<file path="src/rtl/controladora_mc.sv">
// controladora_mc: multicycle control unit for the MIPS-subset datapath.
// Sequences fetch/decode/execute/writeback with memory wait states,
// a mult/div start/done handshake and precise exceptions (EPC/cause).
// Params: MEM_LAT (1..15 cycles per memory access), EXC_EN (overflow traps).
// In : clk, reset (sync, active-high), opcode, funct, overflow, zero,
//      md_done, md_div0.
// Out: datapath write enables, mux selects, alu_op, md_start/md_op,
//      cause, state_dbg.
module controladora_mc #(
   parameter int MEM_LAT = 1,
   parameter bit EXC_EN  = 1'b1
) (
   input  logic       clk,
   input  logic       reset,
   input  logic [5:0] opcode,
   input  logic [5:0] funct,
   input  logic       overflow,
   input  logic       zero,
   input  logic       md_done,
   input  logic       md_div0,
   output logic       pc_write,
   output logic       ir_write,
   output logic       mem_wr,
   output logic       reg_write,
   output logic       ab_load,
   output logic       alu_out_load,
   output logic       epc_write,
   output logic       cause_write,
   output logic       hilo_write,
   output logic       md_start,
   output logic       iord,
   output logic       alu_src_a,
   output logic [1:0] alu_src_b,
   output logic [2:0] alu_op,
   output logic [2:0] pc_src,
   output logic [1:0] reg_dst,
   output logic [2:0] mem_to_reg,
   output logic       md_op,
   output logic [1:0] cause,
   output logic [4:0] state_dbg
);

   typedef enum logic [4:0] {
      S_FETCH     = 5'd0,
      S_DECODE    = 5'd1,
      S_R_EXEC    = 5'd2,
      S_R_WB      = 5'd3,
      S_ADDI_EXEC = 5'd4,
      S_ADDI_WB   = 5'd5,
      S_ADDR      = 5'd6,
      S_LW_MEM    = 5'd7,
      S_LW_WB     = 5'd8,
      S_SW_MEM    = 5'd9,
      S_BRANCH    = 5'd10,
      S_JUMP      = 5'd11,
      S_JR        = 5'd12,
      S_LUI       = 5'd13,
      S_MD_START  = 5'd14,
      S_MD_WAIT   = 5'd15,
      S_MD_WB     = 5'd16,
      S_MF        = 5'd17,
      S_EXC       = 5'd18
   } state_t;

   localparam logic [3:0] LAST = 4'(MEM_LAT - 1);

   state_t     state_q, state_d;
   logic [3:0] wait_q, wait_d;
   logic [1:0] cause_q, cause_d;
   logic       md_op_q, md_op_d;

   logic mem_last;
   logic is_r;
   logic r_alu, r_jr, r_md, r_mf;
   logic op_addi, op_mem, op_br, op_j, op_lui;
   logic ovf_op;

   assign mem_last = (wait_q == LAST);
   assign is_r     = (opcode == 6'h00);
   assign r_alu    = is_r && (funct == 6'h20 || funct == 6'h22 ||
                              funct == 6'h24 || funct == 6'h25 ||
                              funct == 6'h2a);
   assign r_jr     = is_r && (funct == 6'h08);
   assign r_md     = is_r && (funct == 6'h18 || funct == 6'h1a);
   assign r_mf     = is_r && (funct == 6'h10 || funct == 6'h12);
   assign op_addi  = (opcode == 6'h08);
   assign op_mem   = (opcode == 6'h23 || opcode == 6'h2b);
   assign op_br    = (opcode == 6'h04 || opcode == 6'h05);
   assign op_j     = (opcode == 6'h02 || opcode == 6'h03);
   assign op_lui   = (opcode == 6'h0f);
   assign ovf_op   = (funct == 6'h20 || funct == 6'h22);

   // Next-state logic. The wait counter falls back to zero whenever a
   // memory state is left, so every memory state is entered with it clear.
   always_comb begin
      state_d = state_q;
      wait_d  = '0;
      cause_d = cause_q;
      md_op_d = md_op_q;
      case (state_q)
         S_FETCH: begin
            if (mem_last) state_d = S_DECODE;
            else          wait_d  = wait_q + 4'd1;
         end
         S_DECODE: begin
            unique case (1'b1)
               r_alu:   state_d = S_R_EXEC;
               r_jr:    state_d = S_JR;
               r_md: begin
                  state_d = S_MD_START;
                  md_op_d = funct[1];
               end
               r_mf:    state_d = S_MF;
               op_addi: state_d = S_ADDI_EXEC;
               op_mem:  state_d = S_ADDR;
               op_br:   state_d = S_BRANCH;
               op_j:    state_d = S_JUMP;
               op_lui:  state_d = S_LUI;
               default: begin
                  state_d = S_EXC;
                  cause_d = 2'd1;
               end
            endcase
         end
         S_R_EXEC: begin
            if (EXC_EN && ovf_op && overflow) begin
               state_d = S_EXC;
               cause_d = 2'd2;
            end else begin
               state_d = S_R_WB;
            end
         end
         S_ADDI_EXEC: begin
            if (EXC_EN && overflow) begin
               state_d = S_EXC;
               cause_d = 2'd2;
            end else begin
               state_d = S_ADDI_WB;
            end
         end
         S_ADDR: begin
            state_d = (opcode == 6'h23) ? S_LW_MEM : S_SW_MEM;
         end
         S_LW_MEM: begin
            if (mem_last) state_d = S_LW_WB;
            else          wait_d  = wait_q + 4'd1;
         end
         S_SW_MEM: begin
            if (mem_last) state_d = S_FETCH;
            else          wait_d  = wait_q + 4'd1;
         end
         S_MD_START: state_d = S_MD_WAIT;
         S_MD_WAIT: begin
            if (md_done) begin
               if (md_div0) begin
                  state_d = S_EXC;
                  cause_d = 2'd3;
               end else begin
                  state_d = S_MD_WB;
               end
            end
         end
         default: state_d = S_FETCH;
      endcase
   end

   always_ff @(posedge clk) begin
      if (reset) begin
         state_q <= S_FETCH;
         wait_q  <= '0;
         cause_q <= '0;
         md_op_q <= 1'b0;
      end else begin
         state_q <= state_d;
         wait_q  <= wait_d;
         cause_q <= cause_d;
         md_op_q <= md_op_d;
      end
   end

   // Moore decode of the current state; outputs are forced quiet while
   // reset is high so an aborted instruction issues no partial writes.
   always_comb begin
      pc_write     = 1'b0;
      ir_write     = 1'b0;
      mem_wr       = 1'b0;
      reg_write    = 1'b0;
      ab_load      = 1'b0;
      alu_out_load = 1'b0;
      epc_write    = 1'b0;
      cause_write  = 1'b0;
      hilo_write   = 1'b0;
      md_start     = 1'b0;
      iord         = 1'b0;
      alu_src_a    = 1'b0;
      alu_src_b    = 2'd0;
      alu_op       = 3'd0;
      pc_src       = 3'd0;
      reg_dst      = 2'd0;
      mem_to_reg   = 3'd0;
      md_op        = 1'b0;
      cause        = 2'd0;
      state_dbg    = state_q;
      if (!reset) begin
         case (state_q)
            S_FETCH: begin
               if (mem_last) begin
                  ir_write  = 1'b1;
                  alu_src_b = 2'd1;
                  pc_write  = 1'b1;
               end
            end
            S_DECODE: begin
               ab_load      = 1'b1;
               alu_src_b    = 2'd3;
               alu_out_load = 1'b1;
            end
            S_R_EXEC: begin
               alu_src_a    = 1'b1;
               alu_out_load = 1'b1;
               case (funct)
                  6'h22:   alu_op = 3'd1;
                  6'h24:   alu_op = 3'd2;
                  6'h25:   alu_op = 3'd3;
                  6'h2a:   alu_op = 3'd4;
                  default: alu_op = 3'd0;
               endcase
            end
            S_R_WB: begin
               reg_write = 1'b1;
               reg_dst   = 2'd1;
            end
            S_ADDI_EXEC, S_ADDR: begin
               alu_src_a    = 1'b1;
               alu_src_b    = 2'd2;
               alu_out_load = 1'b1;
            end
            S_ADDI_WB, S_LUI: begin
               reg_write  = 1'b1;
               mem_to_reg = (state_q == S_LUI) ? 3'd5 : 3'd0;
            end
            S_LW_MEM: iord = 1'b1;
            S_LW_WB: begin
               reg_write  = 1'b1;
               mem_to_reg = 3'd1;
            end
            S_SW_MEM: begin
               iord   = 1'b1;
               mem_wr = 1'b1;
            end
            S_BRANCH: begin
               // beq takes the branch on zero, bne on not-zero
               alu_src_a = 1'b1;
               alu_op    = 3'd1;
               pc_src    = 3'd1;
               pc_write  = zero ^ opcode[0];
            end
            S_JUMP: begin
               pc_src   = 3'd2;
               pc_write = 1'b1;
               if (opcode[0]) begin
                  reg_write  = 1'b1;
                  reg_dst    = 2'd2;
                  mem_to_reg = 3'd4;
               end
            end
            S_JR: begin
               pc_src   = 3'd3;
               pc_write = 1'b1;
            end
            S_MD_START: begin
               md_start = 1'b1;
               md_op    = md_op_q;
            end
            S_MD_WAIT: md_op = md_op_q;
            S_MD_WB:   hilo_write = 1'b1;
            S_MF: begin
               reg_write  = 1'b1;
               reg_dst    = 2'd1;
               mem_to_reg = funct[1] ? 3'd3 : 3'd2;
            end
            S_EXC: begin
               alu_src_b   = 2'd1;
               alu_op      = 3'd1;
               epc_write   = 1'b1;
               cause_write = 1'b1;
               cause       = cause_q;
               pc_src      = 3'd4;
               pc_write    = 1'b1;
            end
            default: ;
         endcase
      end
   end

endmodule

</file>
<file path="config.mk">
export PLATFORM = asap7
export DESIGN_NAME = controladora_mc
export DESIGN_NICKNAME = d
export VERILOG_FILES = /design/src/rtl/controladora_mc.sv
export SDC_FILE = /design/constraint.sdc
export NUM_CORES = 1
export LEC_CHECK = 0
export BUFFER_PORTS_ARGS = -buffer_cell BUFx4_ASAP7_75t_R
export CAP_MARGIN = 20
export CELL_PAD_IN_SITES_DETAIL_PLACEMENT = 0
export CELL_PAD_IN_SITES_GLOBAL_PLACEMENT = 1
export CORE_AREA = 2 2 7.5 13.1
export CORNER = TC
export DETAILED_ROUTE_END_ITERATION = 6
export DIE_AREA = 0 0 9.5 15.1
export GPL_TIMING_DRIVEN = 0
export PLACE_DENSITY_LB_ADDON = 0.1
export SYNTH_ARGS = -nofsm -noshare
export SYNTH_HDL_FRONTEND = slang
export SYNTH_SLANG_ARGS = --single-unit
</file>
<file path="constraint.sdc">
# times in ps, capacitances in fF
create_clock -name clk -period 334 [get_ports clk]
set_clock_uncertainty 15 [all_clocks]
set_input_delay 16.7 -clock clk [delete_from_list [all_inputs] [get_ports clk]]
set_output_delay 16.7 -clock clk [all_outputs]
set_load 10 [all_outputs]
</file>
# Word-level counts from Yosys, hierarchy flattened
# Index checks and enable logic that the tools add are counted.
# W data, S select, Z words.
[op_classes]
n_addsub = 1
n_eq_ne = 44
muxes = 60
n_bitwise = 2
reduce_logical = 34
[op_table]
columns = ["operator", "count"]
rows = [
  ["$pmux W5 S9", 2],
  ["$eq A6 B6 Y1 const B", 7],
  ["$eq A5 B4 Y1 const B", 8],
  ["$pmux W3 S4", 3],
  ["$mux W5", 6],
  ["$mux W1", 26],
  ["$eq A6 B5 Y1 const B", 4],
  ["$mux W2", 11],
  ["$eq A5 B3 Y1 const B", 4],
  ["$eq A6 B4 Y1 const B", 3],
  ["$ne A2 B2 Y1 const B", 8],
  ["$pmux W2 S4", 2],
  ["$eq A5 B5 Y1 const B", 3],
  ["$mux W3", 5],
  ["$eq A6 B2 Y1 const B", 2],
  ["$eq A6 B3 Y1 const B", 2],
  ["$reduce_or A2 Y1", 6],
  ["$eq A5 B2 Y1 const B", 2],
  ["$logic_or A1 B1 Y1", 9],
  ["$reduce_or A3 Y1", 3],
  ["$reduce_or A9 Y1", 1],
  ["$reduce_or A4 Y1", 2],
  ["$logic_not A6 Y1", 1],
  ["$pmux W3 S2", 1],
  ["other kinds (16)", 20],
]
[word_totals]
ff_bits = 12
inputBits = 18
output_inout_bits = 33
elab_cells = 145

# Logic depth before layout (Yosys ltp)
# Gate-level depths: netlist of the first run.
[depth]
word_depth = 9
mapped_depth = 8
depth_no_buf = 6

# Least setup slack after synthesis of the first run
# No wires, ideal clock.
[synth_timing]
kind = "register to output"
start = "register state_q[0], in the netlist state_dbg[0]"
end = "output port alu_out_load"
arrival_ps = 303.4
t_required_ps = 302.3
setup_slack_ps = -1.1
stages_incl_launch_ff = 8
n_path_buf = 2
path_cell_list = "DFFHQNx1 -> BUFx6f -> INVx1 -> BUFx3 -> AND3x1 -> AO21x1 -> AND4x1 -> OR2x2"
[synth_via]
elab_chain_len = 4
elab_cells_between_ends = 7
classes_between = "4 x eq/ne; 2 x mux; 1 x reduce/logical"
[synth_lines]
columns = ["item", "line", "source"]
rows = [
  ["start, declared", "67", "state_t state_q, state_d;"],
  ["start signal, assigned", "174", "state_q <= state_d;"],
  ["$eq A5 B2 Y1, or another cell as far along", "205", "case (state_q)"],
  ["$reduce_or A4 Y1 (no source line) (*)", "n/a", ""],
  ["$mux W1 (*)", "205", ""],
  ["$mux W1 (*)", "204", "if (!reset) begin"],
  ["end, declared", "26", "output logic alu_out_load,"],
]
# Every way passes the cells marked *; elsewhere a longest branch is shown, timed or not.

# Worst setup path after layout of the first run
[layout_timing]
start = "register state_q[1], in the netlist state_dbg[1]"
end = "output port reg_write"
[layout_via]
elab_chain_len = 4
elab_cells_between_ends = 9
classes_between = "6 x eq/ne; 2 x mux; 1 x reduce/logical"
[layout_lines]
columns = ["item", "line", "source"]
rows = [
  ["$eq A5 B4 Y1, or another cell as far along", "205", ""],
  ["$reduce_or A5 Y1 (no source line)", "n/a", ""],
  ["$pmux W1 S2 (*)", "205", ""],
  ["$mux W1 (*)", "204", ""],
  ["end, declared", "24", "output logic reg_write,"],
]
# Marks and branches as above.

==> flow_summary.json, run 1 <==
{
  "outcome": "finished, final reports clean",
  "wl_m2_um": 258,
  "grt_max_degree": 11,
  "drc": 0,
  "dpl_worst_slack_ps": 38.2,
  "ios": 51,
  "synth_top_area_share": 0.151,
  "p_per_area_mw_per_mm2": 9620,
  "synth_cell_types": 33,
  "cp-end-kind": "primary output",
  "htreeDepth": 1,
  "grt_overflow_total": 0,
  "start_util": 0.398,
  "rows": 40,
  "final.period_utilization": 0.984,
  "drv_cap": 0,
  "worstHoldPathCells": 4,
  "fmax_mhz": 3040,
  "p_leak_nw": 34.8,
  "ys_warn_count": 1,
  "cts_sinks": 12,
  "cp-startpoint": "state_dbg[1]",
  "synth-seq-cells": 12,
  "total_power_w": 0.000310,
  "tightest_slew_ps": 68.1,
  "hold_viol": 0,
  "cts_root_buf": "BUFx4",
  "dr.pass1.iters": 2,
  "min_path_type": "primary input to register",
  "wl_m4_um": 68,
  "dp.cells": 347,
  "antenna_cells": 0,
  "cp_data_arrival_time_ps": 297,
  "netlist_area_sq_um": 23.2,
  "dp_hpwl_um": 589,
  "max-slew-margin-rel": 0.787,
  "r2r_end": "state_dbg[0]",
  "top_layer": "M5",
  "dieArea_sq_um": 143,
  "seq_area_frac_synth": 0.151,
  "die_y_um": 15.1,
  "final_cell_area_sq_um": 32.3,
  "crit_fanout": 10,
  "grt_usage": 0.0576,
  "dieWidth_um": 9.50,
  "yosys_most_used_dff": "DFFHQNx1",
  "routed_wl_um": 717,
  "finalSetupViolations": 0,
  "final_common_cell": "BUFx4",
  "worstSetupPathType": "register to primary output",
  "syn_area_per_cell_sq_um": 0.107,
  "clkTransAtPathRegs_ps": 19,
  "reg2regPathDepth": 8,
  "via_per_inst": 6.48,
  "holdWs_ps": 7.08,
  "num-fill-cells": 365,
  "peakVddDrop_mv": 5.35,
  "setup_ws_ps": 5.37,
  "grt_pass1_vias": 2092,
  "gp_congestion": 0.542,
  "cts_tree": "built",
  "min_from": "md_done",
  "ant_nets": 0,
  "cts_buffers": 3,
  "clockBufferDepth": 2,
  "layout-drive-gt1-share": 0.463,
  "core_sq_um": 58.3,
  "syn_to_final_growth_pct": 38.9,
  "drt_iter0_drc": 103,
  "wl_per_cell_um": 1.99,
  "r2r_setup_slack_ps": 25,
  "synthCells": 218,
  "num_vias": 2341,
  "post_dp_cell_area_sq_um": 30.6,
  "ys_async_sr_fraction": 0,
  "fin_nets": 300,
  "yosys-top-cells-area": "DFFHQNx1, AND3x1, NOR2x1",
  "worstPathRequired_ps": 302,
  "holdPathEnd": "state_dbg[4]",
  "synth_largest_area_cell": "DFFHQNx1",
  "grt_pass1_wl_mm": 1.09,
  "portBuffers": 49,
  "r2r-start": "state_dbg[2]",
  "clock_latency_ps": 50,
  "mostFrequentLayoutCells": "BUFx4, AND3x1, NOR2x1, AND2x2, INVx1",
  "m3_length_um": 361,
  "syn-num-nets": 236,
  "start_kind": "register",
  "drv_slew": 0,
  "min_period_ps": 329,
  "instances_no_fill": 361
}
## routing by layer
| metal | up-vias | track usage |
|---|---|---|
| M7 | - | 0 |
| M2 | 1236 | 0.126 |
| M4 | 32 | 0.0169 |
| M6 | 0 | 0 |
| M3 | 153 | 0.120 |
| M1 | 920 | - |
| M5 | 0 | 0.0141 |
## where the power goes
part            total, W  switching, W  internal (W)  leakage (nW)
combinational   0.000216      0.000127     0.0000894          31.6
sequential     0.0000566    0.00000412     0.0000525          2.65
clock          0.0000376     0.0000159     0.0000216         0.495
total           0.000310      0.000147      0.000164          34.8
## Yosys cell counts (7+ instances only)
library cell,count
AND5x1,7
NOR2x1,19
OR3x1,9
OA211x2,8
INVx1,17
DFFHQNx1,12
BUFx2,10
NAND2x1,12
OR5x1,8
AND4x1,9
AND3x1,26
OR4x1,8
AO21x1,8
AND2x2,17
OA21x2,8
## area by class of cell
cell class / instances / area, sq um / share of cell area
repair buffers: 59 / 6.07 / 0.188
inverters: 20 / 0.948 / 0.0294
multi-input cells: 170 / 17.4 / 0.539
well taps: 80 / 2.33 / 0.0723
plain buffers: 16 / 1.59 / 0.0493
clock buffers: 4 / 0.423 / 0.0131
flip-flops and latches: 12 / 3.50 / 0.108
## repair_timing
item | 4_1_cts | 5_1_grt
pin swaps | 1 | 2
setup buffers | 1 | 7
gates resized for setup | 10 | 6
endpoints found under the hold margin | 2 | 0
hold buffers | 2 | 0
setup endpoints to repair | 8 | 10
## worst max-delay path by stage
| stage | end | slack (ps) | cells past startpoint |
|---|---|---|---|
| global placement | reg_write | 38 | 9 |
| global route | reg_write | -0.6 | 9 |
| finish | reg_write | 5 | 8 |
| detailed placement | reg_write | 38 | 9 |
| CTS | alu_op[1] | 0.5 | 5 |
| floorplan | mem_to_reg[2] | 14 | 5 |
## metrics by stage
step / utilization / setup TNS (ps)
final: 0.553 / 0
after global placement: 0.525 / 0
after global routing: 0.553 / -0.565
after floorplan: - / 0
after detailed placement: 0.525 / 0
after CTS: 0.539 / 0
## logic make-up after synthesis
family	Yosys count	share of synthesized area
and+or+nand+nor	123	0.500
AOI/OAI and AO/OA	41	0.206
buffers and inverters	36	0.101
DFF	12	0.151
xor gates and xnor gates	6	0.0421
## registers in the layout, indices dropped and copies added, names as in the netlist
register / flops
state_dbg: 5
md_op_q: 1
cause_q: 2
wait_q: 4
## critical path: stages, from the launching register on
cell,delay [ps]
DFFHQNx1,52
BUFx4f,28
BUFx3,30
AND3x1,19
OA21x2,23
OA21x2,23
AO21x1,21
AO21x1,23
BUFx6f,24
Note: power is estimated with default switching activity, not from simulation.
==> inputs of run 2 (changes only) <==
CELL_PAD_IN_SITES_DETAIL_PLACEMENT = not set   (was 0)
CELL_PAD_IN_SITES_GLOBAL_PLACEMENT = not set   (was 1)
CORE_AREA = 2 2 6.8 11.6   (was 2 2 7.5 13.1)
DIE_AREA = 0 0 8.8 13.6   (was 0 0 9.5 15.1)
==> flow_summary.json, run 2 (synthesis gave the netlist of run 1 again) <==
{
  "outcome": "finished, final reports clean",
  "final_common_cell": "BUFx4",
  "cpPeakStageDelay_ps": 70,
  "worstHoldPathCells": 4,
  "r2r_end": "cause_q[0]",
  "reg2regPathDepth": 7,
  "wl_m2_um": 203,
  "dp_hpwl_um": 577,
  "ios": 51,
  "syn_to_final_growth_pct": 34.7,
  "dieWidth_um": 8.80,
  "total_power_w": 0.000295,
  "worstSetupPathType": "register to primary output",
  "p_per_area_mw_per_mm2": 9440,
  "drv_slew": 0,
  "grt_pass1_vias": 2203,
  "grt_max_degree": 11,
  "final.period_utilization": 0.976,
  "dp.cells": 335,
  "drv_cap": 0,
  "holdPathEnd": "state_dbg[4]",
  "clock_latency_ps": 43,
  "tightest_slew_ps": 71.1,
  "start_kind": "register",
  "htreeDepth": 1,
  "finalSetupViolations": 0,
  "drt_iter0_drc": 46,
  "max-slew-margin-rel": 0.778,
  "m3_length_um": 376,
  "cts_tree": "built",
  "peakVddDrop_mv": 3.83,
  "die_y_um": 13.6,
  "r2r-start": "state_dbg[2]",
  "grt_overflow_total": 0,
  "largest_reg_flops": 5,
  "start_util": 0.539,
  "min_period_ps": 326,
  "core_sq_um": 43.1,
  "ant_nets": 0,
  "slowest_stage": "OR5x2",
  "grt_usage": 0.0675,
  "antenna_cells": 0,
  "p_leak_nw": 33.3,
  "portBuffers": 49,
  "dieArea_sq_um": 120,
  "cp-end-kind": "primary output",
  "critical_path.cell_chain": "BUFx6f -> INVx2 -> BUFx6f -> OR5x2 -> INVx2 -> BUFx2 -> BUFx4f",
  "rows": 34,
  "clkTransAtPathRegs_ps": 26,
  "fmax_mhz": 3070,
  "dr.pass1.iters": 4,
  "cp_data_arrival_time_ps": 294,
  "via_per_inst": 6.60,
  "hold_viol": 0,
  "gp_congestion": 0.555,
  "cts_buffers": 3,
  "layout-drive-gt1-share": 0.457,
  "crit_fanout": 10,
  "fin_tns_setup_ps": 0,
  "wl_per_cell_um": 1.97,
  "mostFrequentLayoutCells": "BUFx4, AND3x1, NOR2x1, AND2x2, INVx1",
  "clockBufferDepth": 2,
  "cts_sinks": 12,
  "min_from": "md_done",
  "r2r_setup_slack_ps": 49,
  "worstPathRequired_ps": 302,
  "fin_nets": 295,
  "routed_wl_um": 679,
  "wl_m4_um": 46,
  "min_path_type": "primary input to register",
  "instances_no_fill": 344,
  "grt_pass1_wl_mm": 1.06,
  "cts_root_buf": "BUFx2",
  "cp-startpoint": "state_dbg[0]",
  "num_vias": 2269,
  "drc": 0
}
==> run 2: changes by cell type in the layout (fill, tap and decap cells not counted) <==
cell | previous run | this run
BUFx2 | 7 | 12
BUFx3 | 13 | 6
BUFx4 | 47 | 43
BUFx4f | 4 | 8
BUFx6f | 8 | 5
OR5x1 | 8 | 7
OR5x2 | 0 | 1
==> run 2: through the flow <==
stage | cell area, sq um | hold WS (ps) | setup WS (ps) | utilization
global placement | 30.2 | 44.6 | 39.6 | 0.701
finish | 31.3 | 11.3 | 8.15 | 0.725
floorplan | 23.3 | 13.9 | 14.4 | -
global route | 31.3 | 10.8 | -0.192 | 0.725
CTS | 30.9 | 0.841 | 0.621 | 0.716
detailed placement | 30.2 | 45.1 | 36.9 | 0.701
==> run 2: worst max path at each step <==
stage                          to  slack, ps  cells after the start
finish                  epc_write          8                      7
detailed placement      reg_write         37                      9
CTS                     reg_write        0.6                      9
global placement        reg_write         40                      9
global route            epc_write       -0.2                      7
floorplan           mem_to_reg[2]         14                      5
==> run 2: area by class of cell <==
cell class,instances,area (sq um)
multi-input combinational,170,17.4
inverter,20,0.948
sequential,12,3.50
fill,261,11.8
timing repair buffer,54,5.55
buffer,16,1.56
tap,68,1.98
clock buffer,4,0.335
==> run 2: repair_timing <==
item	4_1_cts	5_1_grt
hold endpoints to repair	1	1
hold buffers	1	1
setup buffers	1	2
setup endpoints to repair	7	7
pin swaps	0	2
gates resized for setup	6	9
==> run 2: critical path, delay by kind of cell, from the launching register on <==
| family | cells | cell delay (ps) |
|---|---|---|
| buffers and inverters | 6 | 119 |
| AND/OR/NAND/NOR | 1 | 70 |
| flip-flops | 1 | 57 |
==> run 2: where the power goes <==
part	total, W	switching, W	leakage [nW]	internal, W
logic	0.000209	0.000124	30.3	0.0000853
registers	0.0000564	0.00000411	2.65	0.0000522
clock network	0.0000297	0.0000150	0.341	0.0000147
==> run 2: metal layers <==
metal | vias to the layer above | GRT usage | share of wire
M3 | 144 | 0.163 | 0.55
M7 | - | 0 | 0
M6 | 0 | 0 | 0
M4 | 44 | 0.0160 | 0.068
M2 | 1171 | 0.110 | 0.30
M5 | 0 | 0.0332 | 0.078
M1 | 910 | - | -
==> inputs of run 3 (changes only) <==
CORE_AREA = 2 2 7.4 12.9   (was 2 2 6.8 11.6)
DIE_AREA = 0 0 9.4 14.9   (was 0 0 8.8 13.6)
==> flow_summary.json, run 3 (synthesis gave the netlist of run 1 again) <==
{
  "outcome": "finished, final reports clean",
  "hold_viol": 0,
  "grt_pass1_wl_mm": 1.09,
  "wl_m2_um": 202,
  "max-slew-margin-rel": 0.768,
  "syn_to_final_growth_pct": 35.7,
  "start_kind": "register",
  "holdPathEnd": "md_op_q",
  "drv_cap": 0,
  "final.period_utilization": 0.975,
  "grt_overflow_total": 0,
  "instances_no_fill": 353,
  "p_per_area_mw_per_mm2": 9400,
  "cts_root_buf": "BUFx2",
  "mostFrequentLayoutCells": "BUFx4, AND3x1, NOR2x1, AND2x2, INVx1",
  "gp_congestion": 0.551,
  "total_power_w": 0.000296,
  "min_period_ps": 326,
  "sequentialPowerShare": 0.189,
  "layout-drive-gt1-share": 0.455,
  "power.switching_w": 0.000144,
  "die_y_um": 14.9,
  "dp.cells": 345,
  "swShare": 0.486,
  "antenna_cells": 0,
  "ios": 51,
  "setup_ws_ps": 8.33,
  "portBuffers": 49,
  "num-fill-cells": 340,
  "peakVddDrop_mv": 3.61,
  "core_sq_um": 56.3,
  "wl_per_cell_um": 2.00,
  "m3_length_um": 419,
  "grt_max_degree": 11,
  "r2r_setup_slack_ps": 50,
  "cts_tree": "built",
  "grt_usage": 0.0596,
  "dr.pass1.iters": 3,
  "num_vias": 2278,
  "fin_nets": 294,
  "finalSetupViolations": 0,
  "clock_latency_ps": 43,
  "cp_data_arrival_time_ps": 294,
  "grt_pass1_vias": 2172,
  "reg2regPathDepth": 6,
  "drc": 0,
  "htreeDepth": 1,
  "r2r-start": "wait_q[0]",
  "dieArea_sq_um": 140,
  "power.share.clock": 0.102,
  "r2r_end": "state_dbg[0]",
  "worstHoldPathCells": 2,
  "worstSetupPathType": "register to primary output",
  "routed_wl_um": 706,
  "comb_power_share": 0.709,
  "rows": 39,
  "wl_m4_um": 54,
  "ant_nets": 0,
  "cts_buffers": 3,
  "worstPathRequired_ps": 302,
  "min_path_type": "primary input to register",
  "p_leak_nw": 33.3,
  "start_util": 0.413,
  "via_per_inst": 6.45,
  "final_common_cell": "BUFx4",
  "crit_fanout": 4,
  "largest_reg_flops": 5,
  "tightest_slew_ps": 74.1,
  "drv_slew": 0,
  "register_area_sq_um": 3.50,
  "rsz0062_at_grt": "false",
  "min_from": "funct[1]",
  "drt_iter0_drc": 40,
  "fin_tns_setup_ps": 0,
  "p_int_w": 0.000152,
  "clockBufferDepth": 2,
  "multi_input_area_sq_um": 17.4,
  "dieWidth_um": 9.40,
  "clkTransAtPathRegs_ps": 26,
  "dpl_worst_slack_ps": 37.3,
  "utilization": 0.560,
  "fmax_mhz": 3070,
  "cts_sinks": 12,
  "cp-end-kind": "primary output",
  "dp_hpwl_um": 604
}
[run 3: changes by cell type in the layout (fill, tap and decap cells not counted)]
| cell | delta |
|---|---|
| BUFx6f | -1 |
| BUFx4f | +2 |
| BUFx2 | -2 |
[run 3: timing repair]
action,CTS,global route
gates cloned,0,0
setup buffers,1,2
resized for setup,6,10
setup endpoints to repair,8,7
endpoints found under the hold margin,1,0
hold buffers,1,0
pin swaps,1,1
[run 3: power by group through the flow]
stage | combinational (W) | clock, W | sequential, W
2_1_floorplan | 0.000158 | 0 | 0.0000580
3_5_place_dp | 0.000202 | 0 | 0.0000584
3_3_place_gp | 0.000202 | 0 | 0.0000584
4_1_cts | 0.000206 | 0.0000306 | 0.0000565
6_report | 0.000210 | 0.0000302 | 0.0000561
5_1_grt | 0.000218 | 0.0000320 | 0.0000562
[run 3: layout make-up]
| cell class | count | share of cell area |
|---|---|---|
| well taps | 78 | 0.0722 |
| flip-flops and latches | 12 | 0.111 |
| plain buffers | 16 | 0.0509 |
| repair buffers | 53 | 0.173 |
| clock buffers | 4 | 0.0106 |
| multi-input cells | 170 | 0.552 |
| inverters | 20 | 0.0301 |
[run 3: worst max path at each step]
stage                 startpoint             to  slack [ps]  depth (start not counted)
floorplan           state_dbg[1]  mem_to_reg[2]          14                          5
global placement    state_dbg[0]      epc_write          38                          7
detailed placement  state_dbg[0]      pc_src[2]          37                          7
CTS                 state_dbg[0]      reg_write        0.06                          9
global route        state_dbg[0]      reg_write         0.8                          9
finish              state_dbg[2]      alu_op[2]           8                          6
[run 3: metal layers]
| metal | GRT usage | share of wire | vias to the layer above |
|---|---|---|---|
| M3 | 0.148 | 0.59 | 142 |
| M5 | 0.0213 | 0.042 | 0 |
| M4 | 0.0198 | 0.076 | 33 |
| M2 | 0.0929 | 0.29 | 1195 |
| M7 | 0 | 0 | - |
| M6 | 0 | 0 | 0 |
| M1 | - | - | 908 |
[run 3: critical path, cell delays in order, from the launching register on]
cell	delay [ps]
DFFHQNx1	60
BUFx3	25
NAND2x1	14
OR4x1	51
NOR2x1	20
AND5x1	42
BUFx4	36
[run 3: stage by stage]
| stage | hold slack [ps] | area (sq um) |
|---|---|---|
| 6_report | 1.50 | 31.5 |
| 5_1_grt | 0.926 | 31.5 |
| 4_1_cts | 0.787 | 31.2 |
| 3_5_place_dp | 45.8 | 30.5 |
| 3_3_place_gp | 45.7 | 30.5 |
| 2_1_floorplan | 13.9 | 23.3 |
